[config.mk]
export PLATFORM = ihp-sg13g2
export DESIGN_NAME = kbd_char_sequencer
export DESIGN_NICKNAME = d
export VERILOG_FILES = /design/src/rtl/kbd_char_sequencer.sv
export SDC_FILE = /design/constraint.sdc
export NUM_CORES = 1
export LEC_CHECK = 0
export CAP_MARGIN = 25
export CORE_MARGIN = 25
export CORE_UTILIZATION = 31
export CTS_BUF_LIST = sg13g2_buf_8
export DETAILED_ROUTE_END_ITERATION = 10
export DONT_BUFFER_PORTS = 1
export PLACE_DENSITY = 0.4
export SLEW_MARGIN = 20
export SYNTH_ARGS = -nofsm -noshare
export SYNTH_HDL_FRONTEND = slang
export SYNTH_SLANG_ARGS = --single-unit
[constraint.sdc]
create_clock -name clk -period 4 [get_ports clk]
set_input_delay 0.4 -clock clk [delete_from_list [all_inputs] [get_ports clk]]
set_output_delay 0.4 -clock clk [all_outputs]
set_load 0.05 [all_outputs]
[src/rtl/kbd_char_sequencer.sv]
// Converts KeyboardDecoder make/break events into 7-bit ASCII, tracks Caps Lock,
// and buffers characters in a FIFO exposed as a valid/ready stream.
module kbd_char_sequencer #(
  parameter int unsigned DEPTH     = 8,
  parameter bit          REPEAT_EN = 1'b0
) (
  input  logic                    clk,
  input  logic                    rst_n,
  input  logic                    i_key_valid,
  input  logic [8:0]              i_last_change,
  input  logic [511:0]            i_key_down,
  input  logic                    i_char_ready,
  output logic                    o_char_valid,
  output logic [6:0]              o_char_data,
  output logic                    o_caps_state,
  output logic [$clog2(DEPTH):0]  o_fifo_count,
  output logic                    o_overflow
);

  localparam int unsigned AW = $clog2(DEPTH);
  localparam int unsigned CW = AW + 1;

  localparam logic [8:0] SC_CAPS   = 9'h058;
  localparam logic [8:0] SC_LSHIFT = 9'h012;
  localparam logic [8:0] SC_RSHIFT = 9'h059;
  localparam logic [8:0] SC_SPACE  = 9'h029;
  localparam logic [8:0] SC_ENTER  = 9'h05A;

  logic          r_s1_vld;
  logic [8:0]    r_s1_code;
  logic          r_s1_press;
  logic          r_caps;
  logic [8:0]    r_last_make;
  logic          r_last_vld;
  logic [6:0]    r_mem [DEPTH];
  logic [AW-1:0] r_wr_ptr;
  logic [AW-1:0] r_rd_ptr;
  logic [CW-1:0] r_count;
  logic          r_valid;
  logic          r_overflow;

  logic          w_letter_vld;
  logic [4:0]    w_letter_idx;
  logic          w_shift;
  logic          w_repeat;
  logic          w_make;
  logic          w_break;
  logic          w_caps_tgl;
  logic          w_push;
  logic [6:0]    w_push_data;
  logic          w_pop;
  logic          w_full;
  logic          w_wr;
  logic [CW-1:0] w_count_nxt;

  // Stage 1: capture the event and whether it was a press
  always_ff @(posedge clk or negedge rst_n) begin
    if (!rst_n) begin
      r_s1_vld   <= 1'b0;
      r_s1_code  <= '0;
      r_s1_press <= 1'b0;
    end else begin
      r_s1_vld <= i_key_valid;
      if (i_key_valid) begin
        r_s1_code  <= i_last_change;
        r_s1_press <= i_key_down[i_last_change];
      end
    end
  end

  always_comb begin
    w_letter_vld = 1'b1;
    w_letter_idx = 5'd0;
    case (r_s1_code)
      9'h01C: w_letter_idx = 5'd0;
      9'h032: w_letter_idx = 5'd1;
      9'h021: w_letter_idx = 5'd2;
      9'h023: w_letter_idx = 5'd3;
      9'h024: w_letter_idx = 5'd4;
      9'h02B: w_letter_idx = 5'd5;
      9'h034: w_letter_idx = 5'd6;
      9'h033: w_letter_idx = 5'd7;
      9'h043: w_letter_idx = 5'd8;
      9'h03B: w_letter_idx = 5'd9;
      9'h042: w_letter_idx = 5'd10;
      9'h04B: w_letter_idx = 5'd11;
      9'h03A: w_letter_idx = 5'd12;
      9'h031: w_letter_idx = 5'd13;
      9'h044: w_letter_idx = 5'd14;
      9'h04D: w_letter_idx = 5'd15;
      9'h015: w_letter_idx = 5'd16;
      9'h02D: w_letter_idx = 5'd17;
      9'h01B: w_letter_idx = 5'd18;
      9'h02C: w_letter_idx = 5'd19;
      9'h03C: w_letter_idx = 5'd20;
      9'h02A: w_letter_idx = 5'd21;
      9'h01D: w_letter_idx = 5'd22;
      9'h022: w_letter_idx = 5'd23;
      9'h035: w_letter_idx = 5'd24;
      9'h01A: w_letter_idx = 5'd25;
      default: w_letter_vld = 1'b0;
    endcase
  end

  // Stage 2: classify the registered event; repeats of the last make are ignored
  always_comb begin
    w_shift     = i_key_down[SC_LSHIFT] | i_key_down[SC_RSHIFT];
    w_repeat    = !REPEAT_EN && r_last_vld && (r_last_make == r_s1_code);
    w_make      = r_s1_vld && r_s1_press && !w_repeat;
    w_break     = r_s1_vld && !r_s1_press;
    w_caps_tgl  = w_make && (r_s1_code == SC_CAPS);
    w_push      = 1'b0;
    w_push_data = 7'd0;
    if (w_make) begin
      if (w_letter_vld) begin
        w_push      = 1'b1;
        w_push_data = ((r_caps ^ w_shift) ? 7'd65 : 7'd97) + 7'(w_letter_idx);
      end else if (r_s1_code == SC_SPACE) begin
        w_push      = 1'b1;
        w_push_data = 7'd32;
      end else if (r_s1_code == SC_ENTER) begin
        w_push      = 1'b1;
        w_push_data = 7'd13;
      end
    end
  end

  always_ff @(posedge clk or negedge rst_n) begin
    if (!rst_n) begin
      r_caps      <= 1'b0;
      r_last_make <= '0;
      r_last_vld  <= 1'b0;
    end else begin
      if (w_caps_tgl) r_caps <= ~r_caps;
      if (w_make) begin
        r_last_make <= r_s1_code;
        r_last_vld  <= 1'b1;
      end else if (w_break && r_last_vld && (r_last_make == r_s1_code)) begin
        r_last_vld <= 1'b0;
      end
    end
  end

  // FIFO: a push while full is only accepted when a pop frees the slot
  always_comb begin
    w_pop       = r_valid && i_char_ready;
    w_full      = (r_count == CW'(DEPTH));
    w_wr        = w_push && (!w_full || w_pop);
    w_count_nxt = r_count;
    if (w_wr && !w_pop)      w_count_nxt = r_count + CW'(1);
    else if (!w_wr && w_pop) w_count_nxt = r_count - CW'(1);
  end

  always_ff @(posedge clk or negedge rst_n) begin
    if (!rst_n) begin
      for (int i = 0; i < int'(DEPTH); i++) r_mem[i] <= '0;
      r_wr_ptr   <= '0;
      r_rd_ptr   <= '0;
      r_count    <= '0;
      r_valid    <= 1'b0;
      r_overflow <= 1'b0;
    end else begin
      if (w_wr) begin
        r_mem[r_wr_ptr] <= w_push_data;
        r_wr_ptr        <= r_wr_ptr + AW'(1);
      end
      if (w_pop) r_rd_ptr <= r_rd_ptr + AW'(1);
      r_count <= w_count_nxt;
      r_valid <= (w_count_nxt != '0);
      if (w_push && w_full && !w_pop) r_overflow <= 1'b1;
    end
  end

  assign o_char_valid = r_valid;
  assign o_char_data  = r_mem[r_rd_ptr];
  assign o_caps_state = r_caps;
  assign o_fifo_count = r_count;
  assign o_overflow   = r_overflow;

endmodule

**After elaboration in Yosys (flattened, before gate mapping)**

Cells that the tools add are included.
Widths: inputs -> output; s select.

- Order comparisons: 4
- $add $sub $neg: 5
- Multiplexer cells: 23
- Reductions and logical operators: 23
- Eq/ne operators: 31
- Bitwise operators: 5

Operators by type and width:

| cell | count |
|---|---|
| $eq 9x6->1 const B | 17 |
| $pmux 5 s25 | 1 |
| $eq 9x7->1 const B | 7 |
| $bwmux 56 | 1 |
| $eq 9x5->1 const B | 5 |
| $mux 7 | 5 |
| $reduce_or 26->1 | 1 |
| $bmux 7 s3 | 1 |
| $demux 7 s3 | 1 |
| $logic_and 1x1->1 | 14 |
| $mux 4 | 3 |
| $mux 6 | 2 |
| $lt 9x10->1 const B | 1 |
| $bmux 1 s9 | 1 |
| $eq 9x9->1 | 1 |
| $ge 4x4->1 const B | 2 |
| $mux 1 | 8 |
| $not 3->4 | 2 |
| $add 7x5->7 | 1 |
| $add 3x1->3 const B | 2 |
| $logic_not 1->1 | 5 |
| $add 4x1->4 const B | 1 |
| $eq 4x4->1 const B | 1 |
| $lt 4x1->1 const B | 1 |
| 7 further kinds | 7 |

- Bits in registers: 90
- Input bits: 525
- Output and inout bits: 14

**Depth between registers and ports, before layout**

Gate-level depths: netlist of run 1.

- Depth in word-level cells: 11
- Gate-level depth with buffers: 15
- Depth with buffers taken out: 9

**Worst setup path before layout of run 1**

No wires, ideal clock.

- Path type: input to register
- From: input port i_last_change[0]
- To: register r_s1_press
- Path buffers: 5
- Stages on the path: 11
- Library setup time: 0.125 ns
- Path slack: 2.084 ns
- Required time: 3.875 ns
- Data arrival time: 1.791 ns
- Cells stage by stage: buf_1 -> buf_2 -> buf_4 -> buf_2 -> buf_2 -> mux4_1 -> a221oi_1 -> a221oi_1 -> nor4_1 -> or3_1 -> nand3_1

- Longest elaborated chain between the ends: 2

RTL lines:

| element | line | source |
|---|---|---|
| from (decl) | 10 | `input logic [8:0] i_last_change,` |
| $bmux 1 s9 | 66 | `r_s1_press <= i_key_down[i_last_change];` |
| $mux 1 (not written as such) | 66 |  |
| to (signal assigned) | 66 |  |
| to (decl) | 31 | `logic r_s1_press;` |

Every way passes these cells. The select of a mux whose other input is x is not followed.
A chain may end at the register's enable or synchronous reset.

**Worst setup path after layout of run 1**

- From: register r_s1_code[4]
- To: register r_mem[39] (netlist bit)

- Longest elaborated chain between the ends: 6
- Elaborated cells on any way between the ends: 44
- Those cells by class: 1 x add/sub; 29 x eq/ne; 9 x mux; 5 x reduce/logical

RTL lines:

| element | line | source |
|---|---|---|
| from (decl) | 30 | `logic [8:0] r_s1_code;` |
| from (signal assigned) | 65 | `r_s1_code <= i_last_change;` |
| $eq 9x5->1 (tied with other cells) | 74 | `case (r_s1_code)` |
| $pmux 5 s25 (tied with other cells) | 74 |  |
| $add 7x5->7 (tied with other cells) | 117 | `w_push_data = ((r_caps ^ w_shift) ? 7'd65 : 7'd97) + 7'(w_letter_idx);` |
| $mux 7 (tied with other cells) | 115 | `if (w_letter_vld) begin` |
| $mux 7 or $mux 1 (tied branches) | 114 | `if (w_make) begin` |
| $bwmux 56 or $logic_and 1x1->1 (tied branches) | 164, 148 |  |
| to (signal, indexed assignment) | 164 | `r_mem[r_wr_ptr] <= w_push_data;` |
| to (decl) | 35 | `logic [6:0] r_mem [DEPTH];` |

Several ways; a longest one is shown, not always the timed one.

==> flow_summary.yaml, run 1 <==
sta:
  fanout_violations: 1
  fmax_mhz: 412
  hold_viol: 0
  fin_crit_sh_pct: 60.6
  max-slew-margin-rel_pct: 77.6
  setup_tns_ns: 0
  tightest_slew_ns: 0.563
  final_max_slew_viol_count: 0
  grt_setup_unrepaired: "no"
  finClkSkew_ns: 0.00611
  layout_min_cycle_time_ns: 2.43
  setup-violations-final: 0
routing:
  ant_nets: 0
  drtIter0Drc: 557
  dr.pass1.iters: 4
  wl_per_cell_um: 65.2
  dr_total_vias: 7649
  via_per_inst: 8.32
  drcViolationCount: 0
  routed_wl_mm: 59.9
pwr:
  peakVddDrop_mv: 2.91
  p_int_uw: 2090
  p_leak_uw: 2.39
  power_frac_clock_pct: 20.5
  power_switching_uw: 635
  pwr-share-comb_pct: 26.0
  seq_power_share_pct: 53.6
  swShare_pct: 23.3
  power_density_nw_per_um2: 167
critical_path:
  worst-path-buf-inv: 4
  worst-r2r-setup-slack_ns: 1.57
  worstPathCellList: "buf_1 > buf_1 > nand2b_1 > and3_1 > o21ai_1 > a221oi_1 > and4_1 > nor2_2 > buf_1 > nand4_1 > buf_1 > o21ai_1"
  start_kind: "flip-flop"
  cp_common_cell: "buf_1"
  path_max_fanout: 8
  arrival_ns: 2.52
  slowest_stage: "nand4_1"
  worstPathRequired_ns: 4.10
  cpLargestDelayFamily: "simple AND/OR/NAND/NOR gates"
  critPathKind: "reg -> reg"
  worst_path_largest_cell_delay_ns: 0.39
  cp-end-kind: "flip-flop"
die:
  io_pins: 539
  tap_cells: 0
  core-area_sq_um: 53500
  chipHeight_um: 283
  dieArea_sq_um: 79900
  initial_utilization_pct: 31.4
  num_rows: 61
  die_w_um: 283
job:
  cap_violations: 0
synthesis:
  avgSynthCellArea_sq_um: 17.5
  syn_inst: 962
  synth_area_sq_um: 16800
  synth_seq_cells: 90
  ys_types: 35
  ys_warn_count: 1
  yosys_most_used_dff: "dfrbpq_1"
  ys_seq_area_share_pct: 26.3
  synth_fp_nets: 1487
global_routing:
  grt-ovfl-total: 0
  grt_pass1_wl_mm: 81.5
  track_usage_pct: 9.59
  grt_pass1_vias: 8542
  grt_start_max_net_pins: 164
  antenna_found_initial: 0
clock_tree:
  clock_latency_ns: 0.23
  max-clock-path-buffers: 2
  cts_tree: "done"
  ctsResizeCount: 0
  cts_buffers: 17
  postCtsHoldBufs: 0
  clock_sinks: 90
  htreeDepth: 4
  clkTransAtPathRegs_ns: 0.03
  cts-root-buf: "buf_8"
  postCtsSetupBuffers: 0
final_layout:
  final_cell_area_sq_um: 16400
  drive_gt1_share_pct: 3.05
  final_cell_mix: "116 x mux4_1, 97 x nand2_1, 90 x dfrbpq_1, 89 x mux2_1, 88 x o21ai_1"
  nNetsFinal: 1440
  multi_input_area_sq_um: 11100
  layout_commonest_cell: "mux4_1"
  n_fill_cell: 3531
  area_delta_synth_final_pct: -2.38
  final_cells: 919
  seq_area_sq_um: 4410
  antenna_cells: 0
outcome:
  violations: "fanout limit"
  outcome: "finished, violations left"
min_path:
  timing.hold.worst.class: "in -> reg"
placed_design:
  post-dp-hpwl_mm: 51.2
  place.gp.congestion: 0.776
  portBuffers: 0
  postPlaceCellArea_sq_um: 16000
  dp_cells: 896
[registers in the layout (all words and copies together), names as in the netlist, 3 cells and up]
name,count
r_rd_ptr,3
r_mem,56
o_fifo_count,4
r_s1_code,9
r_wr_ptr,3
r_last_make,9
[power by group through the flow]
stage	clock, uW	combinational (uW)	sequential [uW]
final	559	709	1460
after global routing	603	775	1480
after CTS	570	721	1470
after detailed placement	0	719	1480
after global placement	0	722	1480
after floorplan	0	699	1420
[synthesized netlist by cell type, types with 4 or more instances]
| cell type | instances | share of area [%] |
|---|---|---|
| nand4_1 | 13 | 0.84 |
| xor2_1 | 8 | 0.69 |
| nand2_1 | 97 | 4.2 |
| buf_8 | 5 | 0.70 |
| a21oi_1 | 31 | 1.7 |
| o21ai_1 | 88 | 4.8 |
| nor4_1 | 11 | 0.71 |
| mux2_1 | 89 | 9.6 |
| buf_1 | 38 | 1.6 |
| nand3_1 | 38 | 2.1 |
| dfrbpq_1 | 90 | 26 |
| nor2_1 | 49 | 2.1 |
| mux4_1 | 116 | 26 |
| xnor2_1 | 13 | 1.1 |
| a221oi_1 | 24 | 2.1 |
| inv_1 | 27 | 0.88 |
| or2_1 | 6 | 0.32 |
| nor2_2 | 4 | 0.26 |
| or4_1 | 5 | 0.43 |
| buf_2 | 33 | 1.8 |
| buf_4 | 24 | 2.1 |
| nand2b_1 | 40 | 2.2 |
| a21o_1 | 12 | 0.91 |
| and4_1 | 5 | 0.43 |
| and2_1 | 13 | 0.70 |
| and3_1 | 4 | 0.30 |
| nor3_1 | 24 | 1.3 |
| a22oi_1 | 21 | 1.4 |
| nor2b_1 | 23 | 1.2 |
[path summary, 6_finish.rpt]
| path | endpoint | startpoint | cells past startpoint |
|---|---|---|---|
| max | r_mem[39]$_DFFE_PN0P_ | r_s1_code[4]$_DFFE_PN0P_ | 12 |
| max reg2reg | r_mem[39]$_DFFE_PN0P_ | r_s1_code[4]$_DFFE_PN0P_ | 12 |
| min | r_s1_vld$_DFF_PN0_ | i_key_valid | 0 |
| min reg2reg | r_mem[52]$_DFFE_PN0P_ | r_mem[52]$_DFFE_PN0P_ | 2 |
| max in group asynchronous | r_mem[26]$_DFFE_PN0P_ | rst_n | 0 |
| min in group asynchronous | r_rd_ptr[2]$_DFFE_PN0P_ | rst_n | 0 |
[cell type report]
type | count | area share (%)
multi-input combinational | 744 | 68.0
sequential | 90 | 26.9
clock buffer | 17 | 2.45
timing repair buffer | 35 | 1.55
inverter | 27 | 0.897
clock inverter | 6 | 0.199
[routing by layer]
metal | track usage, % | wire length, um | vias to the layer above
Metal4 | 0.378 | 1310 | 6
Metal2 | 21.2 | 28500 | 3805
Metal3 | 17.1 | 30000 | 123
Metal5 | 0.0599 | 95 | -
Metal1 | - | - | 3715
[per-stage QoR]
stage,hold WS (ns),utilization [%],worst slack (ns),power [uW]
floorplan,0.262,-,2.08,2120
global placement,0.272,29.9,1.69,2200
detailed placement,0.275,29.9,1.61,2200
CTS,0.221,30.7,1.60,2760
global route,0.218,30.7,1.33,2860
finish,0.205,30.7,1.57,2730
[logic make-up (layout without fill, tap and decap cells)]
group / count (synthesis) / count (layout) / synth area share (%)
XOR/XNOR: 21 / 21 / 1.82
flip-flops: 90 / 90 / 26.3
buffers and inverters: 128 / 85 / 7.35
multiplexers: 205 / 205 / 35.9
AND/OR/NAND/NOR: 342 / 342 / 17.9
AO/OA/AOI/OAI: 176 / 176 / 10.8
Power figures use the tool's default switching activity.
==> run 2: changes to the inputs <==
- ABC_AREA: not set -> 1
- clock period: 4 -> 2.5 ns (I/O delays scaled with it)
==> flow_summary.yaml, run 2 <==
outcome:
  outcome: "finished, violations left"
  violations: "fanout limit"
final_layout:
  largest_register_ff_count: 56
  area_delta_synth_final_pct: 1.42
  n_fill_cell: 4383
  final_cells: 1819
  antenna_cells: 0
  drive_gt1_share_pct: 4.23
  largestRegisters: "r_mem (56), r_last_make (9), r_s1_code (9)"
  layout_commonest_cell: "nand3_1"
  nNetsFinal: 2340
  top_register: "r_mem"
  fin_util_pct: 31.8
  final_cell_mix: "335 x nand3_1, 230 x nand2_1, 207 x nand2b_1, 193 x inv_1, 193 x o21ai_1"
critical_path:
  worstPathCellList: "inv_2 > nor2_1 > nand3_1 > nor2_1 > nor2_1 > nand2_2 > nor2_1 > nand2_1 > nor2_2 > nor2b_2 > nor2_2 > nor2_2 > inv_2 > nor2_2 > nand2_1 > buf_8 > o21ai_1"
  r2r.worst_path.cells: 17
  path_max_fanout: 7
  start_kind: "flip-flop"
  cp-end-kind: "flip-flop"
  arrival_ns: 2.15
  worstPathRequired_ns: 2.59
  critPathKind: "reg -> reg"
  worst_path_largest_cell_delay_ns: 0.24
  slowest_stage: "nand2_1"
placed_design:
  post-dp-hpwl_mm: 61.3
  portBuffers: 0
  place.gp.congestion: 0.634
  dp_cells: 1796
job:
  cap_violations: 0
clock_tree:
  clock_sinks: 90
  clkTransAtPathRegs_ns: 0.03
  clock_latency_ns: 0.24
  htreeDepth: 4
  ctsResizeCount: 0
  cts-root-buf: "buf_8"
  postCtsSetupBuffers: 0
  cts_tree: "done"
  postCtsHoldBufs: 0
  max-clock-path-buffers: 2
  cts_buffers: 17
die:
  die_w_um: 298
  chipHeight_um: 298
  io_pins: 539
  num_rows: 65
  tap_cells: 0
  core-area_sq_um: 60600
  dieArea_sq_um: 88600
  initial_utilization_pct: 31.4
routing:
  drtIter0Drc: 793
  wl_per_cell_um: 40.5
  via_per_inst: 6.52
  dr_total_vias: 11900
  wl_metal3_mm: 34.6
  route.metal4.wl_mm: 1.76
  dr.pass1.iters: 5
  drt-metal2-wl_mm: 37.3
  ant_nets: 0
  routed_wl_mm: 73.7
  drcViolationCount: 0
sta:
  setup-violations-final: 0
  final_max_slew_viol_count: 0
  setup_tns_ns: 0
  layout_min_cycle_time_ns: 2.06
  fanout_violations: 1
  finClkSkew_ns: 0.00600
  hold_viol: 0
  max-slew-margin-rel_pct: 78.5
  fmax_mhz: 485
  grt_setup_unrepaired: "no"
  tightest_slew_ns: 0.538
  fin_crit_sh_pct: 82.5
  holdWs_ns: 0.0532
pwr:
  peakVddDrop_mv: 8.61
  p_leak_uw: 2.60
  power.total_uw: 4580
  power_density_nw_per_um2: 238
synthesis:
  ys_seq_area_share_pct: 23.2
  synth_common_cells: "335 x nand3_1, 230 x nand2_1, 207 x nand2b_1"
  synth_area_sq_um: 19000
  yosys_most_used_dff: "dfrbpq_1"
  yosys.area.top_type_share_pct: 23.2
  ys_warn_count: 1
  yosys-top-cells-area: "dfrbpq_1 23%, nand3_1 16%, nand2b_1 9.9%"
  syn_inst: 1817
  avgSynthCellArea_sq_um: 10.5
  yosysMostFrequentCell: "nand3_1"
  synth_fp_nets: 2342
  synth_area_leader_cell: "dfrbpq_1"
  ys_types: 32
  synth_seq_cells: 90
global_routing:
  grt_pass1_wl_mm: 103
  grt_start_max_net_pins: 303
  antenna_found_initial: 0
  grt_pass1_vias: 12300
  grt-ovfl-total: 0
  track_usage_pct: 10.7
min_path:
  timing.hold.worst.class: "in -> reg"
  hold_depth: 0
==> run 2: cell types whose count changed in the layout (fill, tap and decap cells not counted), sizes merged, moves of 16 or more <==
cell / change
buf: +97
nor2: +79
a21oi: +133
o21ai: +105
a22oi: -16
nand2: +146
nand3: +297
inv: +166
nand2b: +168
mux4: -116
mux2: -84
nand3b: +22
==> run 2: through the flow <==
step / setup slack (ns) / area (sq um)
after floorplan: 0.854 / 19000
after global placement: 0.342 / 18800
after detailed placement: 0.180 / 18800
after CTS: 0.408 / 19300
after global routing: 0.117 / 19300
final: 0.439 / 19300
==> run 2: metal layers <==
layer	GRT usage (%)	up-vias	part of all wire, %
Metal4	0.140	0	2.4
Metal5	0	-	0
Metal2	25.3	5593	51
Metal1	-	6019	-
Metal3	17.9	248	47
==> run 2: kinds of logic (layout without fill, tap and decap cells) <==
group                  count (synthesis)  in the layout  share of synthesized area [%]
AND/OR/NAND/NOR                      986            986                           44.5
AO/OA/AOI/OAI                        381            381                           18.7
buffers and inverters                346            348                           12.4
flip-flops                            90             90                           23.2
XOR/XNOR                               9              9                          0.687
multiplexers                           5              5                          0.477
==> run 2: cell type report <==
type / instances / area [sq um] / share of cell area (%)
Multi-Input combinational cell: 1381 / 12200 / 63.5
Sequential cell: 90 / 4410 / 22.9
Timing Repair Buffer: 132 / 1130 / 5.86
Inverter: 193 / 1060 / 5.51
Clock buffer: 17 / 401 / 2.08
Clock inverter: 6 / 32.7 / 0.169
==> run 2: path summary, 6_finish.rpt <==
kind,start,endpoint,slack (ns)
min reg2reg,r_mem[2]$_DFFE_PN0P_,r_mem[2]$_DFFE_PN0P_,0.29
max,r_s1_code[4]$_DFFE_PN0P_,r_mem[29]$_DFFE_PN0P_,0.44
max in group asynchronous,rst_n,r_last_make[0]$_DFFE_PN0P_,2.29
min in group asynchronous,rst_n,o_fifo_count[3]$_DFF_PN0_,0.13
min,i_key_valid,r_s1_vld$_DFF_PN0_,0.05
max reg2reg,r_s1_code[4]$_DFFE_PN0P_,r_mem[29]$_DFFE_PN0P_,0.44
==> run 2: power by group <==
part           total (uW)  switching (uW)  internal [uW]
registers            2350             171           2180
clock network         897             392            503
logic                1340             860            477
==> run 2: critical path: cells and delay by family (launching register included) <==
kind | cells | cell delay, ns
DFF | 1 | 0.23
buffers and inverters | 3 | 0.29
AOI/OAI and AO/OA | 1 | 0.08
and+or+nand+nor | 13 | 1.32
==> run 3: changes to the inputs <==
- clock period: 2.5 -> 2.1 ns (I/O delays scaled with it)
==> flow_summary.yaml, run 3 (synthesis gave the netlist of run 2 again) <==
final_layout:
  nNetsFinal: 2367
  drive_gt1_share_pct: 5.20
  multi_input_area_sq_um: 12200
  area_delta_synth_final_pct: 3.11
  layout_commonest_cell: "nand3_1"
  largestRegisters: "r_mem (56), r_last_make (9), r_s1_code (9)"
  final_cell_mix: "335 x nand3_1, 230 x nand2_1, 207 x nand2b_1, 193 x inv_1, 193 x o21ai_1"
  largest_register_ff_count: 56
  n_fill_cell: 4340
  antenna_cells: 0
  seq_area_sq_um: 4410
  final_cells: 1846
  top_register: "r_mem"
die:
  die_w_um: 298
  initial_utilization_pct: 31.4
  io_pins: 539
  chipHeight_um: 298
  core-area_sq_um: 60600
  dieArea_sq_um: 88600
  num_rows: 65
  tap_cells: 0
placed_design:
  portBuffers: 0
  dp_cells: 1823
  post-dp-hpwl_mm: 60.9
  place.gp.congestion: 0.633
sta:
  setup-violations-final: 0
  finClkSkew_ns: 0.00892
  tightest_slew_ns: 0.347
  max-slew-margin-rel_pct: 86.2
  fmax_mhz: 543
  final_max_slew_viol_count: 0
  setup_tns_ns: 0
  fanout_violations: 1
  layout_min_cycle_time_ns: 1.84
  hold_viol: 0
  grt_setup_unrepaired: "no"
  fin_crit_sh_pct: 87.7
global_routing:
  antenna_found_initial: 0
  grt_pass1_vias: 12500
  track_usage_pct: 10.6
  grt_start_max_net_pins: 303
  grt-ovfl-total: 0
  grt_pass1_wl_mm: 102
clock_tree:
  cts-root-buf: "buf_8"
  clock_latency_ns: 0.24
  max-clock-path-buffers: 2
  cts_tree: "done"
  cts_buffers: 17
  postCtsSetupBuffers: 0
  postCtsHoldBufs: 0
  ctsResizeCount: 0
  clkTransAtPathRegs_ns: 0.03
  htreeDepth: 4
  clock_sinks: 90
critical_path:
  worst_path_largest_cell_delay_ns: 0.25
  start_kind: "flip-flop"
  cp-end-kind: "flip-flop"
  worst-path-buf-inv: 3
  worstPathRequired_ns: 2.22
  arrival_ns: 1.96
  worstPathCellList: "inv_1 > nor2_1 > nor2_1 > nand2_1 > nor2_1 > nand3_1 > buf_2 > and2_1 > buf_1 > nand2_1 > nand2_2 > nand3_1 > nand2_1 > nand3_1 > nand2_1 > nand3_1"
  cpLargestDelayFamily: "simple AND/OR/NAND/NOR gates"
  path_max_fanout: 7
  critPathKind: "reg -> reg"
  slowest_stage: "dfrbpq_1"
outcome:
  outcome: "finished, violations left"
  violations: "fanout limit"
routing:
  routed_wl_mm: 73.5
  dr.pass1.iters: 7
  drcViolationCount: 0
  drtIter0Drc: 696
  wl_per_cell_um: 39.8
  via_per_inst: 6.49
  ant_nets: 0
  dr_total_vias: 12000
pwr:
  power_density_nw_per_um2: 281
  p_leak_uw: 2.59
  peakVddDrop_mv: 11.7
min_path:
  timing.hold.worst.class: "in -> reg"
job:
  cap_violations: 0
==> run 3: cell count changes in the layout (fill, tap and decap cells not counted) <==
cell | before | now
buf_4 | 2 | 5
buf_1 | 107 | 116
buf_2 | 15 | 25
nor2_1 | 122 | 121
nor2_2 | 10 | 11
buf_8 | 25 | 30
==> run 3: routing by layer <==
metal	GRT usage, %	up-vias	wire length [um]	part of all wire, %
Metal5	0	-	0	0
Metal4	0.116	0	1820	2.5
Metal3	18.0	267	34800	47
Metal2	24.9	5628	36800	50
Metal1	-	6081	-	-
==> run 3: report_power, final <==
group	internal, uW	switching [uW]	total, uW
combinational	609	1080	1690
sequential	2590	152	2740
clock	599	472	1070
==> run 3: through the flow <==
step / setup WS, ns / hold slack [ns] / utilization (%) / instance area, sq um / power (uW)
2_1_floorplan: 0.454 / 0.242 / - / 19000 / 4050
3_3_place_gp: 0.0872 / 0.279 / 31.6 / 19200 / 4470
3_5_place_dp: 0.0653 / 0.282 / 31.6 / 19200 / 4470
4_1_cts: 0.151 / 0.00818 / 32.3 / 19600 / 5550
5_1_grt: 0.0255 / 0.0108 / 32.3 / 19600 / 5820
6_report: 0.259 / 0.0130 / 32.3 / 19600 / 5510
==> run 3: cell type report <==
type,instances,area share (%)
multi-input combinational,1381,62.5
sequential,90,22.5
timing repair buffer,159,7.39
inverter,193,5.42
clock buffer,17,2.05
clock inverter,6,0.167
==> run 3: path summary, 6_finish.rpt <==
check                                               from                         to  slack [ns]  cells after the start
worst max-delay path            r_s1_code[2]$_DFFE_PN0P_     o_char_valid$_DFF_PN0_        0.26                     16
worst min-delay path                         i_key_valid         r_s1_vld$_DFF_PN0_        0.01                      0
worst max register to register  r_s1_code[2]$_DFFE_PN0P_     o_char_valid$_DFF_PN0_        0.26                     16
worst min register to register     r_mem[30]$_DFFE_PN0P_      r_mem[30]$_DFFE_PN0P_        0.29                      2
max in group asynchronous                          rst_n   r_s1_code[7]$_DFFE_PN0P_        1.95                      0
min in group asynchronous                          rst_n  o_fifo_count[0]$_DFF_PN0_        0.08                      0
==> run 3: worst reg2reg max path, stage delays in order (launching register included) <==
cell	delay, ns
dfrbpq_1	0.25
inv_1	0.11
nor2_1	0.07
nor2_1	0.05
nand2_1	0.04
nor2_1	0.04
nand3_1	0.04
buf_2	0.11
and2_1	0.11
buf_1	0.19
nand2_1	0.13
nand2_2	0.08
nand3_1	0.19
nand2_1	0.10
nand3_1	0.08
nand2_1	0.07
nand3_1	0.07
